--- config.mk ---
export PLATFORM = ihp-sg13g2
export DESIGN_NAME = dc_filter_flat
export DESIGN_NICKNAME = d
export VERILOG_FILES = /design/src/rtl/dc_filter_if.sv /design/src/rtl/dc_filter.sv /design/src/flat_wrapper.sv
export SDC_FILE = /design/constraint.sdc
export NUM_CORES = 1
export LEC_CHECK = 0
export ABC_AREA = 1
export BUFFER_PORTS_ARGS = -buffer_cell sg13g2_buf_2
export CORE_MARGIN = 35
export CORE_UTILIZATION = 30
export DETAILED_ROUTE_END_ITERATION = 16
export GPL_ROUTABILITY_DRIVEN = 0
export GPL_TIMING_DRIVEN = 0
export PLACE_DENSITY = 0.48
export SLEW_MARGIN = 40
export SYNTH_ARGS = -nofsm -noshare
export SYNTH_HDL_FRONTEND = slang
export SYNTH_SLANG_ARGS = --single-unit
--- constraint.sdc ---
create_clock -name i_clk -period 4.03 [get_ports i_clk]
set_input_delay 0.2015 -clock i_clk [delete_from_list [all_inputs] [get_ports i_clk]]
set_output_delay 0.2015 -clock i_clk [all_outputs]
set_load 0.05 [all_outputs]
--- src/rtl/dc_filter_if.sv ---
// Valid/busy streaming channel carrying one 24-bit RGB pixel ([7:0]=R, [15:8]=G, [23:16]=B).
// A transfer happens on a rising edge where vld=1 and busy=0.
interface dc_filter_if;
  logic        vld;
  logic [23:0] data;
  logic        busy;

  modport master (output vld, output data, input busy);
  modport slave  (input vld, input data, output busy);
endinterface

--- src/rtl/dc_filter.sv ---
// Streaming 3x3 mean filter: every nine consecutive accepted pixels produce one pixel holding
// the per-channel truncated mean. Input stage and averaging stage are joined by an external loopback.
module dc_filter (
  input  logic        i_clk,
  input  logic        i_rst,
  dc_filter_if.slave  i_rgb,
  dc_filter_if.master o_rgb_inside,
  dc_filter_if.slave  i_rgb_inside,
  dc_filter_if.master o_result
);

  // Exact floor(x/9) for x <= 2295: 3641/32768 overshoots 1/9 by 1/294912, harmless below 32768.
  function automatic logic [7:0] div9(input logic [11:0] x);
    return 8'((24'(x) * 24'd3641) >> 15);
  endfunction

  logic        r_a_valid, w_a_valid;
  logic [23:0] r_a_data,  w_a_data;
  logic [3:0]  r_cnt,     w_cnt;
  logic [11:0] r_sum_r,   w_sum_r;
  logic [11:0] r_sum_g,   w_sum_g;
  logic [11:0] r_sum_b,   w_sum_b;
  logic        r_r_valid, w_r_valid;
  logic [23:0] r_r_data,  w_r_data;

  logic        w_in_xfer, w_a_out_xfer, w_mid_xfer, w_res_xfer;
  logic [11:0] w_add_r, w_add_g, w_add_b;

  // Busy depends only on registered valid bits and downstream busy, never on an incoming vld.
  assign i_rgb.busy        = r_a_valid & o_rgb_inside.busy;
  assign i_rgb_inside.busy = r_r_valid & o_result.busy;

  assign o_rgb_inside.vld  = r_a_valid;
  assign o_rgb_inside.data = r_a_data;
  assign o_result.vld      = r_r_valid;
  assign o_result.data     = r_r_data;

  assign w_in_xfer    = i_rgb.vld & ~i_rgb.busy;
  assign w_a_out_xfer = r_a_valid & ~o_rgb_inside.busy;
  assign w_mid_xfer   = i_rgb_inside.vld & ~i_rgb_inside.busy;
  assign w_res_xfer   = r_r_valid & ~o_result.busy;

  assign w_add_r = r_sum_r + 12'(i_rgb_inside.data[7:0]);
  assign w_add_g = r_sum_g + 12'(i_rgb_inside.data[15:8]);
  assign w_add_b = r_sum_b + 12'(i_rgb_inside.data[23:16]);

  always_comb begin
    w_a_valid = r_a_valid;
    w_a_data  = r_a_data;
    w_cnt     = r_cnt;
    w_sum_r   = r_sum_r;
    w_sum_g   = r_sum_g;
    w_sum_b   = r_sum_b;
    w_r_valid = r_r_valid;
    w_r_data  = r_r_data;

    if (w_in_xfer) begin
      w_a_valid = 1'b1;
      w_a_data  = i_rgb.data;
    end else if (w_a_out_xfer) begin
      w_a_valid = 1'b0;
    end

    if (w_res_xfer) begin
      w_r_valid = 1'b0;
    end

    // A new result on the same edge as an outgoing one keeps r_valid set.
    if (w_mid_xfer) begin
      if (r_cnt == 4'd8) begin
        w_r_valid = 1'b1;
        w_r_data  = {div9(w_add_b), div9(w_add_g), div9(w_add_r)};
        w_sum_r   = '0;
        w_sum_g   = '0;
        w_sum_b   = '0;
        w_cnt     = '0;
      end else begin
        w_sum_r   = w_add_r;
        w_sum_g   = w_add_g;
        w_sum_b   = w_add_b;
        w_cnt     = r_cnt + 4'd1;
      end
    end
  end

  always_ff @(posedge i_clk) begin
    if (i_rst) begin
      r_a_valid <= 1'b0;
      r_a_data  <= '0;
      r_cnt     <= '0;
      r_sum_r   <= '0;
      r_sum_g   <= '0;
      r_sum_b   <= '0;
      r_r_valid <= 1'b0;
      r_r_data  <= '0;
    end else begin
      r_a_valid <= w_a_valid;
      r_a_data  <= w_a_data;
      r_cnt     <= w_cnt;
      r_sum_r   <= w_sum_r;
      r_sum_g   <= w_sum_g;
      r_sum_b   <= w_sum_b;
      r_r_valid <= w_r_valid;
      r_r_data  <= w_r_data;
    end
  end

endmodule

--- src/flat_wrapper.sv ---
// flat-port wrapper written by rule: the top's interface ports become plain ports
module dc_filter_flat 
  (i_clk, i_rst, i_rgb_vld, i_rgb_data, i_rgb_busy, o_rgb_inside_vld, o_rgb_inside_data, o_rgb_inside_busy, i_rgb_inside_vld, i_rgb_inside_data, i_rgb_inside_busy, o_result_vld, o_result_data, o_result_busy);
  dc_filter_if i_rgb_i ();
  dc_filter_if o_rgb_inside_i ();
  dc_filter_if i_rgb_inside_i ();
  dc_filter_if o_result_i ();
  input  logic i_clk;
  input  logic i_rst;
  input wire logic [$bits(i_rgb_i.vld)-1:0] i_rgb_vld;
  input wire logic [$bits(i_rgb_i.data)-1:0] i_rgb_data;
  output wire logic [$bits(i_rgb_i.busy)-1:0] i_rgb_busy;
  output wire logic [$bits(o_rgb_inside_i.vld)-1:0] o_rgb_inside_vld;
  output wire logic [$bits(o_rgb_inside_i.data)-1:0] o_rgb_inside_data;
  input wire logic [$bits(o_rgb_inside_i.busy)-1:0] o_rgb_inside_busy;
  input wire logic [$bits(i_rgb_inside_i.vld)-1:0] i_rgb_inside_vld;
  input wire logic [$bits(i_rgb_inside_i.data)-1:0] i_rgb_inside_data;
  output wire logic [$bits(i_rgb_inside_i.busy)-1:0] i_rgb_inside_busy;
  output wire logic [$bits(o_result_i.vld)-1:0] o_result_vld;
  output wire logic [$bits(o_result_i.data)-1:0] o_result_data;
  input wire logic [$bits(o_result_i.busy)-1:0] o_result_busy;
  assign i_rgb_i.vld = i_rgb_vld;
  assign i_rgb_i.data = i_rgb_data;
  assign i_rgb_busy = i_rgb_i.busy;
  assign o_rgb_inside_vld = o_rgb_inside_i.vld;
  assign o_rgb_inside_data = o_rgb_inside_i.data;
  assign o_rgb_inside_i.busy = o_rgb_inside_busy;
  assign i_rgb_inside_i.vld = i_rgb_inside_vld;
  assign i_rgb_inside_i.data = i_rgb_inside_data;
  assign i_rgb_inside_busy = i_rgb_inside_i.busy;
  assign o_result_vld = o_result_i.vld;
  assign o_result_data = o_result_i.data;
  assign o_result_i.busy = o_result_busy;
  dc_filter u_core (.i_clk(i_clk), .i_rst(i_rst), .i_rgb(i_rgb_i), .o_rgb_inside(o_rgb_inside_i), .i_rgb_inside(i_rgb_inside_i), .o_result(o_result_i));
endmodule
==> results of run 1 <==
==> registers in the layout (all words and copies together) (netlist names) <==
name and cells:
u_core.r_sum_b 12, u_core.o_result.vld 1, u_core.o_result.data 24, u_core.o_rgb_inside.vld 1, u_core.o_rgb_inside.data 24, u_core.r_sum_g 12, u_core.r_cnt 4, u_core.r_sum_r 12
==> layout by cell type (no fill, tap or decap), drive strengths merged, types with 42 or more instances in the layout <==
master  netlist  final
xor2         76     76
a21oi       132    132
a22oi        42     42
nand2b       58     58
nor2        200    200
o21ai        94     94
buf          80    228
tiehi         1     90
xnor2       136    136
nand2       506    506
nand3       154    154
dfrbpq       90     90
inv         279    285
==> layout make-up <==
| cell class | count | area share |
|---|---|---|
| timing repair buffer | 131 | 0.0477 |
| tie | 90 | 0.0271 |
| clock buffer | 17 | 0.0311 |
| sequential | 90 | 0.183 |
| buffer | 80 | 0.0404 |
| multi-input combinational | 1498 | 0.602 |
| clock inverter | 6 | 0.00135 |
| inverter | 279 | 0.0681 |
==> final timing paths <==
check	start	endpoint	slack, ns	cells past startpoint
worst max-delay path	u_core.r_sum_r[0]	u_core.o_result.data[7]	0.38	41
worst min-delay path	i_rgb_data[21]	u_core.o_rgb_inside.data[21]	0.09	3
worst max register to register	u_core.r_sum_r[0]	u_core.o_result.data[7]	0.38	41
worst min register to register	u_core.o_rgb_inside.data[2]	u_core.o_rgb_inside.data[2]	0.28	2
==> power by group <==
| part | internal [mW] | switching [mW] | total [mW] |
|---|---|---|---|
| Combinational | 2.53 | 3.88 | 6.41 |
| Clock | 0.600 | 0.316 | 0.919 |
| Sequential | 1.27 | 0.0188 | 1.29 |
==> metrics by stage <==
step	hold WS (ns)	util	total power, mW	cells
global route	0.0457	0.340	9.52	2191
global placement	0.275	0.326	7.63	2141
detailed placement	0.278	0.329	7.72	2168
CTS	0.0327	0.340	8.68	2191
floorplan	0.279	-	6.65	2037
finish	0.0945	0.340	8.62	2191
==> kinds of logic (layout without fill, tap and decap cells) <==
group / after synthesis / after routing
and+or+nand+nor: 1011 / 1011
buffers and inverters: 359 / 513
AOI/OAI and AO/OA: 275 / 275
xor gates and xnor gates: 212 / 212
DFF: 90 / 90
other: 1 / 90
==> timing repair <==
| item | CTS | global route |
|---|---|---|
| gates resized for setup | 0 | 4 |
| endpoints found under the setup margin | 0 | 2 |
| hold buffers | 0 | 0 |
==> routing by layer <==
layer | routed length, microns | vias up | global-route usage
Metal5 | 0 | - | 0
Metal4 | 492 | 0 | 0
Metal3 | 21500 | 84 | 0.0929
Metal2 | 26500 | 5010 | 0.134
Metal1 | - | 6528 | -
==> worst reg2reg max path: cells and delay by family, from the launching register on <==
kind | cells | stage delay [ns]
AND/OR/NAND/NOR | 34 | 2.59
buffers and inverters | 5 | 0.49
flip-flops | 1 | 0.21
AO/OA/AOI/OAI | 2 | 0.23
==> flow_metrics.py, run 1 <==
metrics = {
    "power_and_ir_drop": {
        "ir_worst_vdd_mv": 21.6,
        "p_leak_nw": 3000,
        "powerDensity_nw_per_um2": 357,
    },
    "outcome": {
        "violations": "max-fanout violations",
        "outcome": "finished, violations left",
    },
    "cts": {
        "cts_sinks": 90,
        "path_clk_slew_ns": 0.03,
        "cts_buffer_depth": 2,
        "cts_tree": "built",
        "clk_latency_ns": 0.31,
        "h-tree-depth": 4,
        "post-cts-setup-buffer-count": 0,
        "cts_root_buf": "buf_8",
        "cts_made_buffers": 17,
    },
    "detailed_routing": {
        "drc": 0,
        "ant_nets": 0,
        "wl_per_cell_microns": 22.1,
        "vias": 11622,
        "first_pass_iters": 4,
        "vias_per_cell": 5.30,
        "routed_wl_mm": 48.5,
        "dr.first_iter.drc_count": 361,
    },
    "floorplanning": {
        "die_y_microns": 338,
        "io_pins": 106,
        "design.core.area_sq_um": 70900,
        "die_w_microns": 338,
        "placementRows": 70,
        "tap_cells": 0,
        "start_util": 0.304,
        "die_area_sq_um": 114000,
    },
    "sta": {
        "hold_viol": 0,
        "slew_violations": 0,
        "fmax_mhz": 274,
        "relSlewSlack": 0.858,
        "min_period_ns": 3.65,
        "drv_fanout": 1,
        "fin_worst_skew_ns": 0.00946,
        "setup_viol": 0,
        "tightest_slew_ns": 0.356,
        "setup_slack_ns": 0.379,
        "final.setup.tns_ns": 0,
        "post-route-period-util": 0.906,
        "rsz0062_at_grt": "true",
    },
    "global_route": {
        "grt.overflow.total": 0,
        "grt_pass1_wl_mm": 74.3,
        "antenna_found_initial": 0,
        "grt_max_degree": 17,
        "grt_usage": 0.0557,
        "grt_pass1_vias": 11854,
    },
    "logic_synthesis": {
        "yosys.area_share.simple": 0.408,
        "synth_comb_area_leader": "simple AND/OR/NAND/NOR gates",
        "synth_area_per_cell_sq_um": 11.1,
        "yosysSeqAreaShare": 0.205,
        "synth_warnings": 1,
        "synthCells": 1948,
        "yosys-top-cells-count": "nand2_1 (337), inv_1 (252), nor2_1 (174)",
        "synth-compound-area-share": 0.123,
        "ys_ff_latch": 90,
        "synth_top_flop_cell": "dfrbpq_1",
        "synthMuxAreaShare": 0,
        "synthXorXnorAreaFrac": 0.143,
        "synth_area_leaders": "dfrbpq_1 (20%), nand2_1 (11%), xnor2_1 (9.2%), nand2_2 (8.5%), nand3_1 (6.5%)",
        "synth_area_sq_um": 21500,
        "synth.most_common_cell": "nand2_1",
        "synth_top_area_frac": 0.205,
        "synth_cell_types": 37,
        "synth.largest_area_cell": "dfrbpq_1",
    },
    "min_path": {
        "hp-class": "input port to flip-flop",
    },
    "layout": {
        "design_area_sq_um": 24100,
        "seqCellArea_sq_um": 4410,
        "multi_input_comb_area_sq_um": 14500,
        "areaGrowthSynthToFinish_pct": 12.0,
        "antennaDiodeCount": 0,
        "finish.net_count": 2241,
        "fillers": 4925,
        "drive_gt1_frac": 0.195,
    },
    "critical_path": {
        "critPathArrivalTime_ns": 3.84,
        "start_kind": "flip-flop",
        "worstPathRequired_ns": 4.22,
        "cp_slowest_cell": "dfrbpq_1",
        "crit_family": "simple AND/OR/NAND/NOR gates",
        "critPathMaxFanout": 8,
        "worst-path-buf-inv": 5,
        "crit_path_end_kind": "flip-flop",
        "path_class": "flip-flop to flip-flop",
        "slowest_delay_ns": 0.21,
        "cp_common_cell": "nand2_2",
    },
    "job": {
        "max-cap-violations": 0,
    },
    "place": {
        "pre_cts_slack_ns": 0.180,
        "portBuffers": 104,
        "placed_area_sq_um": 23300,
        "hpwl_mm": 41.7,
    },
}
No activity file was read; power rests on OpenSTA's default activity.
==> run 2, diff against run 1 <==
PLACE_DENSITY = unset   (was 0.48)
PLACE_DENSITY_LB_ADDON = 0.25   (was unset)
==> flow_metrics.py, run 2 (synthesized netlist as in run 1, its figures left out) <==
metrics = {
    "outcome": {
        "outcome": "finished, violations left",
        "violations": "max-fanout violations",
    },
    "critical_path": {
        "crit_path_end_kind": "flip-flop",
        "cp_common_cell": "nand2_2",
        "critPathArrivalTime_ns": 3.79,
        "path_class": "flip-flop to flip-flop",
        "start_kind": "flip-flop",
        "worstPathRequired_ns": 4.22,
        "critPathMaxFanout": 8,
        "slowest_delay_ns": 0.23,
        "cp_slowest_cell": "dfrbpq_1",
    },
    "floorplanning": {
        "die_area_sq_um": 114000,
        "start_util": 0.304,
        "die_y_microns": 338,
        "design.core.area_sq_um": 70900,
        "die_w_microns": 338,
        "tap_cells": 0,
        "placementRows": 70,
        "io_pins": 106,
    },
    "sta": {
        "relSlewSlack": 0.858,
        "slew_violations": 0,
        "hold_ws_ns": 0.0874,
        "min_period_ns": 3.59,
        "post-route-period-util": 0.891,
        "final.setup.tns_ns": 0,
        "fmax_mhz": 278,
        "tightest_slew_ns": 0.357,
        "hold_viol": 0,
        "drv_fanout": 1,
        "fin_worst_skew_ns": 0.0224,
        "setup_viol": 0,
    },
    "place": {
        "portBuffers": 104,
        "hpwl_mm": 40.5,
        "dp.cells": 2168,
    },
    "layout": {
        "areaGrowthSynthToFinish_pct": 12.1,
        "fin_util": 0.341,
        "antennaDiodeCount": 0,
        "fillers": 4889,
        "finish.net_count": 2246,
        "final_cell_count_no_fill": 2196,
        "final_common_cell": "nand2_1",
        "seqCellArea_sq_um": 4410,
        "drive_gt1_frac": 0.194,
        "multi_input_comb_area_sq_um": 14500,
        "final_cell_mix": "nand2_1 (337), inv_1 (258), nor2_1 (174)",
    },
    "min_path": {
        "hp-class": "input port to flip-flop",
    },
    "detailed_routing": {
        "vias": 11818,
        "dr.first_iter.drc_count": 480,
        "wl_metal4_microns": 806,
        "routed_wl_mm": 47.2,
        "first_pass_iters": 5,
        "ant_nets": 0,
        "routed.top_layer": "Metal4",
        "metal2Wirelength_mm": 26.1,
        "drc": 0,
        "metal3_length_mm": 20.3,
        "vias_per_cell": 5.38,
        "wl_per_cell_microns": 21.5,
    },
    "global_route": {
        "grt_usage": 0.0546,
        "antenna_found_initial": 0,
        "grt.overflow.total": 0,
        "grt_pass1_vias": 11833,
        "grt_max_degree": 17,
        "grt_pass1_wl_mm": 73.6,
    },
    "power_and_ir_drop": {
        "finalPower_mw": 8.64,
        "p_leak_nw": 3000,
        "powerDensity_nw_per_um2": 358,
        "ir_worst_vdd_mv": 13.2,
    },
    "cts": {
        "clk_latency_ns": 0.32,
        "cts_hold_buf": 0,
        "cts_made_buffers": 17,
        "path_clk_slew_ns": 0.03,
        "cts_sinks": 90,
        "cts_root_buf": "buf_8",
        "cts_tree": "built",
        "h-tree-depth": 4,
        "cts_buffer_depth": 2,
    },
    "job": {
        "max-cap-violations": 0,
    },
}
run 2: critical path, delay by kind of cell (launching register included):
kind                   cells  cell delay [ns]
and+or+nand+nor           33             2.47
buffers and inverters      6             0.61
AOI/OAI and AO/OA          1             0.15
DFF                        1             0.23
run 2: path summary, 6_finish.rpt:
kind	start	end	slack (ns)	cells past startpoint
max	u_core.r_sum_r[0]	u_core.o_result.data[6]	0.44	40
min reg2reg	u_core.o_rgb_inside.data[11]	u_core.o_rgb_inside.data[11]	0.29	2
max reg2reg	u_core.r_sum_r[0]	u_core.o_result.data[6]	0.44	40
min	i_rgb_data[9]	u_core.o_rgb_inside.data[9]	0.09	3
run 2: routing by layer:
| metal | vias up | global-route usage |
|---|---|---|
| Metal1 | 6546 | - |
| Metal2 | 5131 | 0.135 |
| Metal3 | 141 | 0.0882 |
| Metal4 | 0 | 0 |
| Metal5 | - | 0 |
run 2: final cells by class:
class | count | area share
multi-input combinational | 1498 | 0.601
sequential | 90 | 0.183
inverter | 279 | 0.0680
timing repair buffer | 136 | 0.0489
buffer | 80 | 0.0403
clock buffer | 17 | 0.0310
tie | 90 | 0.0270
clock inverter | 6 | 0.00135
run 2: where the power goes:
part	total, mW	switching [mW]	internal [mW]
registers	1.29	0.0192	1.27
clock network	0.924	0.322	0.600
logic	6.43	3.89	2.55
total	8.64	4.23	4.41
run 2: metrics by stage:
step	worst slack (ns)	cell area [sq um]
final	0.438	24200
after CTS	0.276	24100
after global routing	-0.00131	24200
after detailed placement	0.217	23300
after global placement	0.481	23100
after floorplan	0.979	22200
run 2: what timing repair did:
action / CTS / global route
endpoints found under the hold margin: 0 / 0
setup buffers: 0 / 5
gates resized for setup: 0 / 3
setup endpoints to repair: 0 / 3
==> run 3, diff against run 2 <==
ABC_AREA = unset   (was 1)
clock period = 3.5 ns   (was 4.03 ns; I/O delays follow)
==> flow_metrics.py, run 3 <==
metrics = {
    "outcome": {
        "outcome": "finished, violations left",
        "violations": "max-fanout violations, negative setup slack",
    },
    "power_and_ir_drop": {
        "powerDensity_nw_per_um2": 235,
        "finalPower_mw": 8.35,
        "ir_worst_vdd_mv": 11.8,
        "p_leak_nw": 3960,
    },
    "sta": {
        "setup_viol": 14,
        "setup_slack_ns": -0.451,
        "hold_viol": 0,
        "fin_worst_skew_ns": 0.0290,
        "post-route-period-util": 1.13,
        "drv_fanout": 1,
        "slew_violations": 0,
        "tightest_slew_ns": 0.417,
        "rsz0062_at_grt": "true",
        "fmax_mhz": 253,
        "relSlewSlack": 0.834,
        "min_period_ns": 3.95,
    },
    "global_route": {
        "grt.overflow.total": 0,
        "grt_pass1_vias": 18416,
        "antenna_found_initial": 0,
        "grt_pass1_wl_mm": 122,
        "grt_max_degree": 17,
        "grt_usage": 0.0691,
    },
    "logic_synthesis": {
        "synthXorXnorAreaFrac": 0.135,
        "synth_cell_types": 38,
        "synthMuxAreaShare": 0.0216,
        "synth.most_common_cell": "nand2_1",
        "synth_comb_area_leader": "simple AND/OR/NAND/NOR gates",
        "synth_area_per_cell_sq_um": 11.2,
        "synth_warnings": 1,
        "synth_area_leaders": "dfrbpq_1 (15%), xnor2_1 (9.7%), nand2_1 (7.3%), o21ai_1 (6.7%), a21oi_1 (6.5%)",
        "yosysSeqAreaShare": 0.150,
        "synthCells": 2622,
        "synth_area_sq_um": 29500,
        "synth_top_flop_cell": "dfrbpq_1",
        "yosys.area_share.simple": 0.334,
        "synth_top_area_frac": 0.150,
        "ys_ff_latch": 90,
        "yosys-top-cells-count": "nand2_1 (298), nor2_1 (259), buf_1 (221)",
        "synth-compound-area-share": 0.236,
        "synth.largest_area_cell": "dfrbpq_1",
    },
    "critical_path": {
        "critPathMaxFanout": 8,
        "crit_path_end_kind": "flip-flop",
        "path_class": "flip-flop to flip-flop",
        "worstPathRequired_ns": 3.62,
        "slowest_delay_ns": 0.21,
        "critPathArrivalTime_ns": 4.07,
        "start_kind": "flip-flop",
        "timing.rr.start": "u_core.r_sum_r[0]",
        "worst-path-buf-inv": 14,
        "crit_family": "compound AO/OA/AOI/OAI gates",
        "cp_common_cell": "a21oi_2",
        "cp-startpoint": "u_core.r_sum_r[0]",
        "cp_slowest_cell": "dfrbpq_2",
    },
    "detailed_routing": {
        "metal3_length_mm": 36.2,
        "ant_nets": 0,
        "dr.first_iter.drc_count": 1000,
        "vias_per_cell": 6.08,
        "vias": 19401,
        "first_pass_iters": 4,
        "drc": 0,
        "routed_wl_mm": 82.0,
        "wl_per_cell_microns": 25.7,
        "metal2Wirelength_mm": 42.4,
        "wl_metal4_mm": 3.28,
    },
    "place": {
        "portBuffers": 82,
        "hpwl_mm": 63.6,
        "placed_area_sq_um": 31600,
    },
    "cts": {
        "clk_latency_ns": 0.25,
        "path_clk_slew_ns": 0.03,
        "cts_tree": "built",
        "cts_root_buf": "buf_16",
        "cts_buffer_depth": 2,
        "cts_sinks": 90,
        "cts_made_buffers": 17,
        "h-tree-depth": 4,
    },
    "layout": {
        "fin_util": 0.366,
        "drive_gt1_frac": 0.143,
        "final_cell_mix": "buf_1 (501), nand2_1 (278), nor2_1 (245)",
        "multi_input_comb_area_sq_um": 21900,
        "finish.net_count": 3239,
        "final_common_cell": "buf_1",
        "areaGrowthSynthToFinish_pct": 20.5,
        "design_area_sq_um": 35500,
        "seqCellArea_sq_um": 4420,
        "antennaDiodeCount": 0,
        "fillers": 6677,
    },
    "floorplanning": {
        "die_area_sq_um": 147000,
        "die_y_microns": 383,
        "tap_cells": 0,
        "placementRows": 82,
        "io_pins": 106,
        "design.core.area_sq_um": 97000,
        "die_w_microns": 383,
        "start_util": 0.304,
    },
    "min_path": {
        "hp-class": "input port to flip-flop",
        "min_from": "i_rgb_data[9]",
    },
    "job": {
        "max-cap-violations": 0,
    },
}
==> run 3: cell count changes after synthesis, sizes merged, moves of 60 or more <==
cell	change
o21ai	+125
buf	+270
nand2	-204
a221oi	+70
inv	-207
nor2	+67
a21oi	+90
a21o	+60
xnor2	+60
nor3	+80
==> run 3: metrics by stage <==
stage | hold WS, ns | std cells | worst slack (ns) | setup TNS [ns]
finish | 0.0947 | 3189 | -0.451 | -2.33
floorplan | 0.281 | 2711 | 0.116 | 0
detailed placement | 0.286 | 2899 | -1.18 | -13.44
global placement | 0.285 | 2793 | -0.504 | -4.68
CTS | 0.0371 | 3050 | -0.495 | -2.89
global route | 0.00102 | 3189 | -0.726 | -6.61
==> run 3: what timing repair did <==
action,4_1_cts,5_1_grt
setup buffers,138,161
resized for setup,111,132
pin swaps,110,200
endpoints found under the hold margin,0,6
setup endpoints to repair,24,24
hold buffers,0,6
==> run 3: logic make-up after synthesis <==
| family | count (synthesis) |
|---|---|
| muxes | 35 |
| other | 1 |
| buffers and inverters | 422 |
| DFF | 90 |
| and+or+nand+nor | 1129 |
| AOI/OAI and AO/OA | 672 |
| xor gates and xnor gates | 273 |
==> run 3: path summary, 6_finish.rpt <==
path / end / cells after the start / slack [ns]
max: u_core.o_result.data[4] / 35 / -0.45
min reg2reg: u_core.o_rgb_inside.data[14] / 2 / 0.29
max reg2reg: u_core.o_result.data[4] / 35 / -0.45
min: u_core.o_rgb_inside.data[9] / 3 / 0.09
==> run 3: routing by layer <==
metal,part of all wire,GRT usage,vias to the layer above
Metal5,0.00050,0,-
Metal4,0.040,0.00124,6
Metal3,0.44,0.114,552
Metal2,0.52,0.166,8807
Metal1,-,-,10036
==> run 3: tightest hold or removal path, stage by stage <==
cell and delay, ns:
buf_2 0.06, nand2_1 0.03, a21oi_1 0.05
==> run 3: area by class of cell <==
type	instances	share of cell area
Multi-Input combinational cell	2109	0.617
Sequential cell	90	0.125
Timing Repair Buffer	479	0.118
Buffer	326	0.0877
Clock buffer	17	0.0217
Tie cell	90	0.0184
Inverter	72	0.0114
Clock inverter	6	0.000920
==> run 3: report_power, final <==
| group | internal, mW | switching, mW |
|---|---|---|
| Combinational | 2.58 | 3.19 |
| Clock | 0.707 | 0.400 |
| Sequential | 1.45 | 0.0114 |
